<file path="src/rtl/data_bus_sync.sv">
// data_bus_sync: enable-qualified (MCP) multi-bit CDC receiver.
// A data-valid level from the source domain goes through a flop chain. The
// rising edge of the chain output loads the held-stable source bus into a
// destination-domain register and produces a one-cycle strobe.
module data_bus_sync #(
    parameter int WIDTH            = 8,
    parameter int FLIP_FLOP_STAGES = 2
) (
    input  logic             CLK,
    input  logic             RST,
    input  logic [WIDTH-1:0] unsync_bus,
    input  logic             bus_enable,
    output logic [WIDTH-1:0] sync_bus,
    output logic             enable_pulse_reg
);

    logic [FLIP_FLOP_STAGES-1:0] r_sync_stages;
    logic                        r_pulse_ff;
    logic [WIDTH-1:0]            r_sync_bus;
    logic                        r_enable_pulse;
    logic                        w_sync_en;
    logic                        w_enable_pulse;

    // Shift the asynchronous enable through the metastability chain; stage 0 samples the raw input
    always_ff @(posedge CLK or negedge RST) begin
        if (!RST) begin
            r_sync_stages <= '0;
        end else begin
            r_sync_stages <= {r_sync_stages[FLIP_FLOP_STAGES-2:0], bus_enable};
        end
    end

    assign w_sync_en = r_sync_stages[FLIP_FLOP_STAGES-1];

    // Remember the previous synchronized enable so only its rising edge produces a load
    always_ff @(posedge CLK or negedge RST) begin
        if (!RST) begin
            r_pulse_ff <= 1'b0;
        end else begin
            r_pulse_ff <= w_sync_en;
        end
    end

    assign w_enable_pulse = w_sync_en & ~r_pulse_ff;

    // Capture the stable source bus on the edge-detect pulse and register the strobe alongside it
    always_ff @(posedge CLK or negedge RST) begin
        if (!RST) begin
            r_sync_bus     <= '0;
            r_enable_pulse <= 1'b0;
        end else begin
            r_enable_pulse <= w_enable_pulse;
            if (w_enable_pulse) begin
                r_sync_bus <= unsync_bus;
            end
        end
    end

    assign sync_bus         = r_sync_bus;
    assign enable_pulse_reg = r_enable_pulse;

endmodule

</file>
<file path="config.mk">
export PLATFORM = ihp-sg13g2
export DESIGN_NAME = data_bus_sync
export DESIGN_NICKNAME = d
export VERILOG_FILES = /design/src/rtl/data_bus_sync.sv
export SDC_FILE = /design/constraint.sdc
export NUM_CORES = 1
export LEC_CHECK = 0
export BUFFER_PORTS_ARGS = -buffer_cell sg13g2_buf_2
export CAP_MARGIN = 20
export CELL_PAD_IN_SITES_DETAIL_PLACEMENT = 0
export CELL_PAD_IN_SITES_GLOBAL_PLACEMENT = 1
export CORE_AREA = 18 18 81 84
export CTS_CLUSTER_SIZE = 8
export DETAILED_ROUTE_END_ITERATION = 10
export DIE_AREA = 0 0 99 102
export HOLD_SLACK_MARGIN = 0.06
export PLACE_DENSITY_LB_ADDON = 0.1
export REMOVE_ABC_BUFFERS = 1
export SYNTH_ARGS = -nofsm -noshare
export SYNTH_HDL_FRONTEND = slang
export SYNTH_SLANG_ARGS = --single-unit
</file>
<file path="constraint.sdc">
create_clock -name CLK -period 0.85 [get_ports CLK]
set_input_delay 0.0425 -clock CLK [delete_from_list [all_inputs] [get_ports CLK]]
set_output_delay 0.0425 -clock CLK [all_outputs]
set_load 0.005 [all_outputs]
</file>
==> run summary, run 1 <==
crit path max-delay cell type -> dfrbpq_1
routability cong. -> 0.514
Internal -> 0.000984 W
TritonCTS clock tree -> done
total grt overflow -> 0
final WL -> 1550 µm
TritonRoute pass-1 iters -> 4
max_slew headroom -> 94.1%
delay-heaviest family, CP -> flip-flops
Total Routing Usage GR -> 2.37%
#FFs+latches synth -> 12
largest net degree at the start of global routing -> 9
DP HPWL -> 1320 µm
Pwr Density -> 1050 nW/µm²
Static Leak -> 188 nW
n_taps -> 0
Total Neg Setup Slack -> 0 ns
Crit path largest cell delay -> 0.20 ns
clock latency on the worst-skew pair -> 0.16 ns
initial antenna violation count -> 0
Final nets -> 67
Slew Limit Fails -> 0
Peak VDD IR -> 4.30 mV
period utilisation layout -> 84.8%
Synth Instances -> 22
Syn Std Cell Area -> 769 µm²
Gate power share -> 11.7%
Num CTS Buffers -> 3
layout cell share with drive strength beyond 1 -> 44.4%
dominant cell type by area after synthesis -> dfrbpq_1
Net Sw Power -> 0.000166 W
# fillers -> 276
CP Launch Type -> register
via count -> 270
setup violators final -> 0
Clock Tree Root -> buf_2
DIE AREA -> 10100 µm²
sequential share of the synthesized area -> 76.4%
critical path endpoint category -> register
Post-CTS Setup Repair Bufs -> 0
Fin. Hold Viols -> 0
worst slew pin tran -> 0.149 ns
WL/cell -> 28.7 µm
Synth Warn # -> 1
critical path type -> reg -> reg
CTS H-tree depth -> 1
number of flip-flops in the largest register -> 8
Area contributors post-synth -> dfrbpq_1 (76%), mux2_1 (19%), buf_8 (3.1%)
Top Ports -> 20
pins over their fanout limit -> 0
Port Buffers -> 19
CP Max Fanout -> 5
Design Area, Final -> 1100 µm²
minimum clock period -> 0.721 ns
Hold Crit Class -> in -> reg
Yosys cell types -> 4
clock share of power -> 15.3%
clock tree buffer depth -> 2
antenna cells -> 0
area grow syn2layout -> 42.9%
Reg power frac -> 72.9%
Initial Utilization -> 19.2%
first-pass GRT wire length -> 2350 µm
switching share of power -> 14.5%
status -> finished clean
critical-path cell list -> nor2b_2 -> buf_2 -> mux2_1
antenna-violating nets left -> 0
Setup Skew -> 0.00122 ns
RSZ-0062 raised after global routing -> false
die height -> 102 µm
Clock Sinks -> 12
Arr. time, crit path -> 0.77 ns
placed instance area -> 942 µm²
top-area cell type share of the netlist area -> 76.4%
clock slew at reported path FFs -> 0.06 ns
syn avg cell area -> 35.0 µm²
1st-iter DRT viols -> 2
FP Rows -> 17
maxcap violations -> 0
die width -> 99 µm
Vias/cell -> 5.00
# DRC -> 0
worst endpoint required time -> 0.90 ns
WP buf/inv -> 1
fmax -> 1.39 GHz
Core ar. -> 4010 µm²
vias in the first global route -> 327
-- cells in the final DEF (no fill, tap or decap) --
master	n
buf_2	23
dfrbpq_1	12
mux2_1	8
dlygate4sd3_1	8
buf_1	2
nor2b_2	1
-- metrics by stage --
step	instances	utilization [%]	worst slack (ns)	power [W]	hold slack, ns
after floorplan	21	-	0.169	0.000888	0.0747
after global placement	43	23.5	0.147	0.000963	0.135
after detailed placement	43	23.5	0.108	0.000969	0.141
after CTS	50	25.8	0.106	0.00116	0.0634
after global routing	54	27.4	0.0494	0.00120	0.0653
final	54	27.4	0.129	0.00115	0.0782
-- power by group through the flow --
stage / Sequential, W / Combinational, W / Clock, W
after global placement: 0.000849 / 0.000114 / 0
after floorplan: 0.000850 / 0.0000378 / 0
after CTS: 0.000840 / 0.000129 / 0.000190
after global routing: 0.000843 / 0.000147 / 0.000212
final: 0.000839 / 0.000135 / 0.000176
after detailed placement: 0.000852 / 0.000117 / 0
-- kinds of logic after synthesis --
| group | Yosys count | synth area share [%] |
|---|---|---|
| DFF | 12 | 76.4 |
| and+or+nand+nor | 1 | 1.65 |
| buffers and inverters | 1 | 3.07 |
| muxes | 8 | 18.9 |
-- path summary, 6_finish.rpt --
path,startpoint,endpoint,slack [ns],depth (start not counted)
min in group asynchronous,RST,r_pulse_ff,0.13,1
max,r_sync_stages[1],sync_bus[5],0.13,3
max reg2reg,r_sync_stages[1],sync_bus[5],0.13,3
max in group asynchronous,RST,sync_bus[2],0.51,2
min,unsync_bus[5],sync_bus[5],0.08,2
min reg2reg,r_sync_stages[0],r_sync_stages[1],0.21,0
-- cell usage after synthesis, drive strengths merged --
| cell type | instances |
|---|---|
| dfrbpq | 12 |
| mux2 | 8 |
| buf | 1 |
| nor2b | 1 |
-- layout make-up --
cell class	instances	area, µm²	share of cell area (%)
clock buffer	3	27.2	2.48
multi-input combinational	9	158	14.4
sequential	12	588	53.5
timing repair buffer	30	327	29.7
-- routing by layer --
layer	GRT usage (%)	share of wire, %	wire length (µm)
Metal3	3.90	47	723
Metal4	0	0.84	13
Metal5	0	0	0
Metal2	5.74	52	814
-- repair_timing --
| action | 4_1_cts | 5_1_grt |
|---|---|---|
| hold endpoints to repair | 4 | 4 |
| gates resized for setup | 0 | 0 |
| hold buffers | 4 | 4 |
-- worst register-to-register path, stage delays in order (launching register included) --
cell and delay, ns:
dfrbpq_1 0.20, nor2b_2 0.11, buf_2 0.13, mux2_1 0.18
(Power assumes the default switching activity.)
==> run 2, diff against run 1 <==
--- a/config.mk
+++ b/config.mk
@@ -5,6 +5,7 @@
 export SDC_FILE = /design/constraint.sdc
 export NUM_CORES = 1
 export LEC_CHECK = 0
+export ABC_AREA = 1
 export BUFFER_PORTS_ARGS = -buffer_cell sg13g2_buf_2
 export CAP_MARGIN = 20
 export CELL_PAD_IN_SITES_DETAIL_PLACEMENT = 0
==> constraint.sdc (replaced) <==
create_clock -name CLK -period 0.8 [get_ports CLK]
set_input_delay 0.04 -clock CLK [delete_from_list [all_inputs] [get_ports CLK]]
set_output_delay 0.04 -clock CLK [all_outputs]
set_load 0.005 [all_outputs]
==> run 2 against run 1 <==
Highest routed layer is now Metal3. Utilization rose by 2.9 points. First-iteration DRC count rose to 4.0 times the previous value. Global-route usage rose by 0.27 points.
==> run summary, run 2 <==
status -> finished clean
global-route Metal4 utilization -> 0% (unchanged)
Design Area, Final -> 1210 µm² (+10%)
Total Routing Usage GR -> 2.64% (+0.27 points)
Port Buffers -> 19 (unchanged)
Non-Filler Instances -> 75 (+39%)
initial antenna violation count -> 0 (unchanged)
placed instance area -> 1040 µm² (+10%)
maxcap violations -> 0 (unchanged)
top cells by count, synth -> nand2_1 (16), dfrbpq_1 (12), nand3_1 (8)
die width -> 99 µm (unchanged)
Top Ports -> 20 (unchanged)
Vias/cell -> 5.27 (+5.3%)
DIE AREA -> 10100 µm² (unchanged)
Synth Warn # -> 1 (unchanged)
multi-input logic area -> 200 µm² (+26%)
period utilisation layout -> 87.9% (+3.1 points)
Num CTS Buffers -> 3 (unchanged)
Setup Skew -> 0.00292 ns (+0.00170 ns)
Yosys cell types -> 7 (+3)
post-layout util -> 30.3% (+2.9 points)
CP Max Fanout -> 8 (+3)
# DRC -> 0 (unchanged)
largest net degree at the start of global routing -> 9 (unchanged)
total grt overflow -> 0 (unchanged)
most frequent cells in the layout -> buf_2 (23), nand2_1 (16), dfrbpq_1 (11), dlygate4sd3_1 (9), nand3_1 (8)
critical path endpoint category -> register
Register Area -> 590 µm² (+0.31%)
TritonRoute pass-1 iters -> 4 (unchanged)
cell count after placement -> 63 (+47%)
TritonCTS clock tree -> done
Peak VDD IR -> 2.33 mV (-46%)
Pwr Density -> 1010 nW/µm² (-3.3%)
reg-to-reg setup timing slack -> 0.1 ns (-0.03 ns)
setup violators final -> 0 (unchanged)
Arr. time, crit path -> 0.76 ns (about the same)
RSZ-0062 raised after global routing -> false
clock tree buffer depth -> 2 (unchanged)
area grow syn2layout -> 42.6%
Slew Limit Fails -> 0 (unchanged)
Initial Utilization -> 21.2% (+2.0 points)
Total Neg Setup Slack -> 0 ns (unchanged)
syn avg cell area -> 21.3 µm² (-39%)
n_taps -> 0 (unchanged)
clock slew at reported path FFs -> 0.07 ns (about the same)
# fillers -> 281 (+1.8%)
most frequent cell after synthesis -> nand2_1
CP Launch Type -> register
#FFs+latches synth -> 12 (unchanged)
die height -> 102 µm (unchanged)
fmax -> 1.42 GHz (+2.5%)
Syn Std Cell Area -> 851 µm² (+11%)
Synth Instances -> 40 (+82%)
max_slew headroom -> 94.1% (about the same)
layout cell share with drive strength beyond 1 -> 34.7% (-9.8 points)
via count -> 395 (+46%)
critical path type -> reg -> reg
routability cong. -> 0.493 (-4.1%)
most common cell after layout, fill and taps aside -> buf_2
worst endpoint required time -> 0.86 ns (-0.04 ns)
pins over their fanout limit -> 0 (unchanged)
Area contributors post-synth -> dfrbpq_1 (69%), nand2_1 (14%), nand3_1 (8.5%)
grt Metal3 use -> 4.57% (+0.67 points)
Core ar. -> 4010 µm² (unchanged)
worst slew pin tran -> 0.148 ns (-0.000581 ns)
Static Leak -> 180 nW (-4.3%)
sequential share of the synthesized area -> 69.1% (-7.3 points)
minimum clock period -> 0.703 ns (-0.0179 ns)
Clock Tree Root -> buf_2
Hold Crit Class -> in -> async
WL/cell -> 23.1 µm (-20%)
1st-iter DRT viols -> 8 (+6)
dominant cell type by area after synthesis -> dfrbpq_1
Post-synth top flop -> dfrbpq_1
first-pass GRT wire length -> 2760 µm (+18%)
antenna-violating nets left -> 0 (unchanged)
Fin. Hold Viols -> 0 (unchanged)
number of flip-flops in the largest register -> 8 (unchanged)
Metal2 Resource Use GR -> 6.11% (+0.38 points)
Clock Sinks -> 12 (unchanged)
Post-CTS Setup Repair Bufs -> 0 (unchanged)
Final nets -> 88 (+31%)
final WL -> 1730 µm (+11%)
CTS H-tree depth -> 1 (unchanged)
FP Rows -> 17 (unchanged)
antenna cells -> 0 (unchanged)
vias in the first global route -> 449 (+37%)
clock latency on the worst-skew pair -> 0.17 ns (about the same)
DP HPWL -> 1320 µm (about the same)
grt peak-use layer -> Metal2
top-area cell type share of the netlist area -> 69.1% (-7.3 points)
==> run 2: cell count changes after synthesis <==
cell     before  now
nor2b_2       1    0
inv_16        0    1
mux2_1        8    0
nand2_1       0   16
nand3_1       0    8
inv_1         0    1
nand2_2       0    1
==> run 2: layout make-up <==
| type | count | share of cell area, % |
|---|---|---|
| flip-flops and latches | 12 | 48.6 |
| multi-input cells | 25 | 16.4 |
| clock buffers | 3 | 2.24 |
| repair buffers | 33 | 29.4 |
| inverters | 2 | 3.29 |
==> run 2: worst max-delay path: stages, from the launching register on <==
cell and delay [ns]:
dfrbpq_2 0.25, inv_16 0.03, buf_1 0.15, nand3_1 0.11
nand2_1 0.05
==> run 2: where the power goes <==
part	switching, W	internal [W]
clock	0.000129	0.0000755
sequential	0.0000205	0.000866
combinational	0.0000539	0.0000829
==> run 2: cells by family (layout without fill, tap and decap cells) <==
kind of cell,after synthesis,in the layout,synth area share (%)
buffers and inverters,3,38,7.46
flip-flops,12,12,69.1
AND/OR/NAND/NOR,25,25,23.5
==> run 2: layer usage <==
layer	wire length, µm	vias to the layer above
Metal3	827	0
Metal1	-	211
Metal4	0	0
Metal5	0	-
Metal2	902	184
==> run 2: through the flow <==
stage          hold WS (ns)  total power [W]  setup slack (ns)
3_5_place_dp          0.135          0.00102            0.0694
2_1_floorplan        0.0722         0.000934             0.208
4_1_cts               0.108          0.00124            0.0421
6_report              0.111          0.00123            0.0967
5_1_grt              0.0979          0.00128            0.0380
3_3_place_gp          0.135          0.00102            0.0743
==> run 2: final timing paths <==
path / startpoint / end / depth (start not counted)
worst max-delay path: r_pulse_ff / sync_bus[3] / 4
max in group asynchronous: RST / sync_bus[6] / 2
min in group CLK: r_sync_stages[0] / r_sync_stages[1] / 0
worst max register to register: r_pulse_ff / sync_bus[3] / 4
worst min register to register: r_sync_stages[0] / r_sync_stages[1] / 0
worst min-delay path: RST / r_sync_stages[0] / 1
==> run 2: repair_timing <==
item                       4_1_cts  5_1_grt
setup endpoints to repair        0        2
hold buffers                     9        0
gates resized for setup          0        1
hold endpoints to repair         9        0
==> run 3, diff against run 2 <==
--- a/config.mk
+++ b/config.mk
@@ -7,8 +7,7 @@
 export LEC_CHECK = 0
 export ABC_AREA = 1
 export BUFFER_PORTS_ARGS = -buffer_cell sg13g2_buf_2
-export CAP_MARGIN = 20
-export CELL_PAD_IN_SITES_DETAIL_PLACEMENT = 0
+export CELL_PAD_IN_SITES_DETAIL_PLACEMENT = 1
 export CELL_PAD_IN_SITES_GLOBAL_PLACEMENT = 1
 export CORE_AREA = 18 18 81 84
 export CTS_CLUSTER_SIZE = 8
==> run 3 against run 2 <==
Sequential cell count unchanged. Total power shrank 0.86%. Worst setup slack improved by 0.0083 ns. Final cell count stayed put. Utilization did not move. Highest routed layer unchanged. Critical path type unchanged.
==> run summary, run 3 (synthesis gave the netlist of run 2 again) <==
status -> finished clean
die height -> 102 µm (unchanged)
antenna-violating nets left -> 0 (unchanged)
layout cell share with drive strength beyond 1 -> 34.7% (unchanged)
Total Routing Usage GR -> 2.63% (-0.010 points)
period utilisation layout -> 86.9% (-1.0 points)
Metal3 wire len -> 805 µm (-2.7%)
critical path endpoint category -> register
initial antenna violation count -> 0 (unchanged)
Vias/cell -> 4.80 (-8.9%)
pins over their fanout limit -> 0 (unchanged)
reg-to-reg setup timing slack -> 0.11 ns (about the same)
Hold Crit Class -> in -> async
Total Neg Setup Slack -> 0 ns (unchanged)
# DRC -> 0 (unchanged)
Core ar. -> 4010 µm² (unchanged)
CP Max Fanout -> 8 (unchanged)
Worst R2R Start -> r_pulse_ff
1st-iter DRT viols -> 1 (-7)
total grt overflow -> 0 (unchanged)
Port Buffers -> 19 (unchanged)
WL/cell -> 23.2 µm (+0.64%)
Top Ports -> 20 (unchanged)
clock tree buffer depth -> 2 (unchanged)
Fin. Hold Viols -> 0 (unchanged)
via count -> 360 (-8.9%)
minimum clock period -> 0.695 ns (-0.00829 ns)
WL Metal2 -> 935 µm (+3.7%)
die width -> 99 µm (unchanged)
Post-CTS Setup Repair Bufs -> 0 (unchanged)
Setup Skew -> 0.00114 ns (-0.00178 ns)
routability cong. -> 0.493 (unchanged)
CTS H-tree depth -> 1 (unchanged)
critical path type -> reg -> reg
Initial Utilization -> 21.2% (unchanged)
Clock Sinks -> 12 (unchanged)
Arr. time, crit path -> 0.75 ns (about the same)
number of flip-flops in the largest register -> 8 (unchanged)
most common cell after layout, fill and taps aside -> buf_2
antenna cells -> 0 (unchanged)
Clock Tree Root -> buf_2
fmax -> 1.44 GHz (+1.2%)
worst slew pin tran -> 0.146 ns (-0.00270 ns)
CP Launch Type -> register
RSZ-0062 raised after global routing -> false
TritonCTS clock tree -> done
reg2reg end -> sync_bus[7]
clock latency on the worst-skew pair -> 0.16 ns (about the same)
post-layout util -> 30.3% (unchanged)
vias in the first global route -> 445 (-0.89%)
DIE AREA -> 10100 µm² (unchanged)
area grow syn2layout -> 42.6% (unchanged)
Final nets -> 88 (unchanged)
most frequent cells in the layout -> buf_2 (23), nand2_1 (16), dfrbpq_1 (11), dlygate4sd3_1 (9), nand3_1 (8)
setup violators final -> 0 (unchanged)
FP Rows -> 17 (unchanged)
clock slew at reported path FFs -> 0.07 ns (about the same)
n_taps -> 0 (unchanged)
worst endpoint required time -> 0.85 ns (about the same)
first-pass GRT wire length -> 2790 µm (+0.80%)
TritonRoute pass-1 iters -> 3 (-1)
Peak VDD IR -> 2.64 mV (+13%)
DP HPWL -> 1380 µm (+4.4%)
final WL -> 1740 µm (+0.64%)
maxcap violations -> 0 (unchanged)
largest net degree at the start of global routing -> 9 (unchanged)
Slew Limit Fails -> 0 (unchanged)
Num CTS Buffers -> 3 (unchanged)
Metal4 WL post-DR -> 0 µm (unchanged)
Pwr Density -> 1000 nW/µm² (-0.86%)
worst reg2reg path depth -> 4 (unchanged)
Static Leak -> 177 nW (-1.8%)
max_slew headroom -> 94.2% (+0.11 points)
# fillers -> 294 (+4.6%)
==> run 3: how the worst max path moves through the flow <==
stage,startpoint,to,slack (ns),cells past startpoint
final,r_pulse_ff,sync_bus[7],0.11,4
after global routing,r_sync_stages[1],sync_bus[4],0.02,4
after CTS,r_pulse_ff,sync_bus[7],0.04,4
after detailed placement,r_pulse_ff,sync_bus[7],0.06,4
after global placement,r_pulse_ff,sync_bus[6],0.07,4
after floorplan,r_pulse_ff,sync_bus[0],0.21,4
==> run 3: layout make-up <==
type	instances	area (µm²)	share of cell area [%]
multi-input cells	25	200	16.4
clock buffers	3	27.2	2.24
inverters	2	39.9	3.29
flip-flops and latches	12	590	48.6
repair buffers	33	357	29.4
==> run 3: metal layers <==
metal | vias to the layer above | GRT usage, % | part of all wire (%)
Metal4 | 0 | 0 | 0
Metal1 | 208 | - | -
Metal2 | 152 | 6.11 | 54
Metal5 | - | 0 | 0
Metal3 | 0 | 4.53 | 46
==> run 3: repair_timing <==
item	in CTS	in global routing
endpoints found under the hold margin	9	0
gates resized for setup	0	1
hold buffers	9	0
setup endpoints to repair	0	2
==> run 3: worst max-delay path, stage by stage (launching register included) <==
cell and delay, ns:
dfrbpq_2 0.25, inv_16 0.03, buf_1 0.15, nand3_1 0.11, nand2_1 0.05
==> run 3: metrics by stage <==
stage / total power, W / cell area (µm²) / hold WS (ns) / cells / worst slack (ns)
4_1_cts: 0.00124 / 1210 / 0.111 / 75 / 0.0363
2_1_floorplan: 0.000934 / 827 / 0.0722 / 39 / 0.208
5_1_grt: 0.00127 / 1210 / 0.107 / 75 / 0.0190
6_report: 0.00122 / 1210 / 0.119 / 75 / 0.105
3_5_place_dp: 0.00102 / 1040 / 0.136 / 63 / 0.0599
3_3_place_gp: 0.00102 / 1040 / 0.135 / 63 / 0.0743
==> run 3: report_power, final <==
part | total (W) | internal, W | switching [W]
Sequential | 0.000887 | 0.000867 | 0.0000202
Combinational | 0.000137 | 0.0000829 | 0.0000537
Clock | 0.000193 | 0.0000752 | 0.000118
Total | 0.00122 | 0.00102 | 0.000192
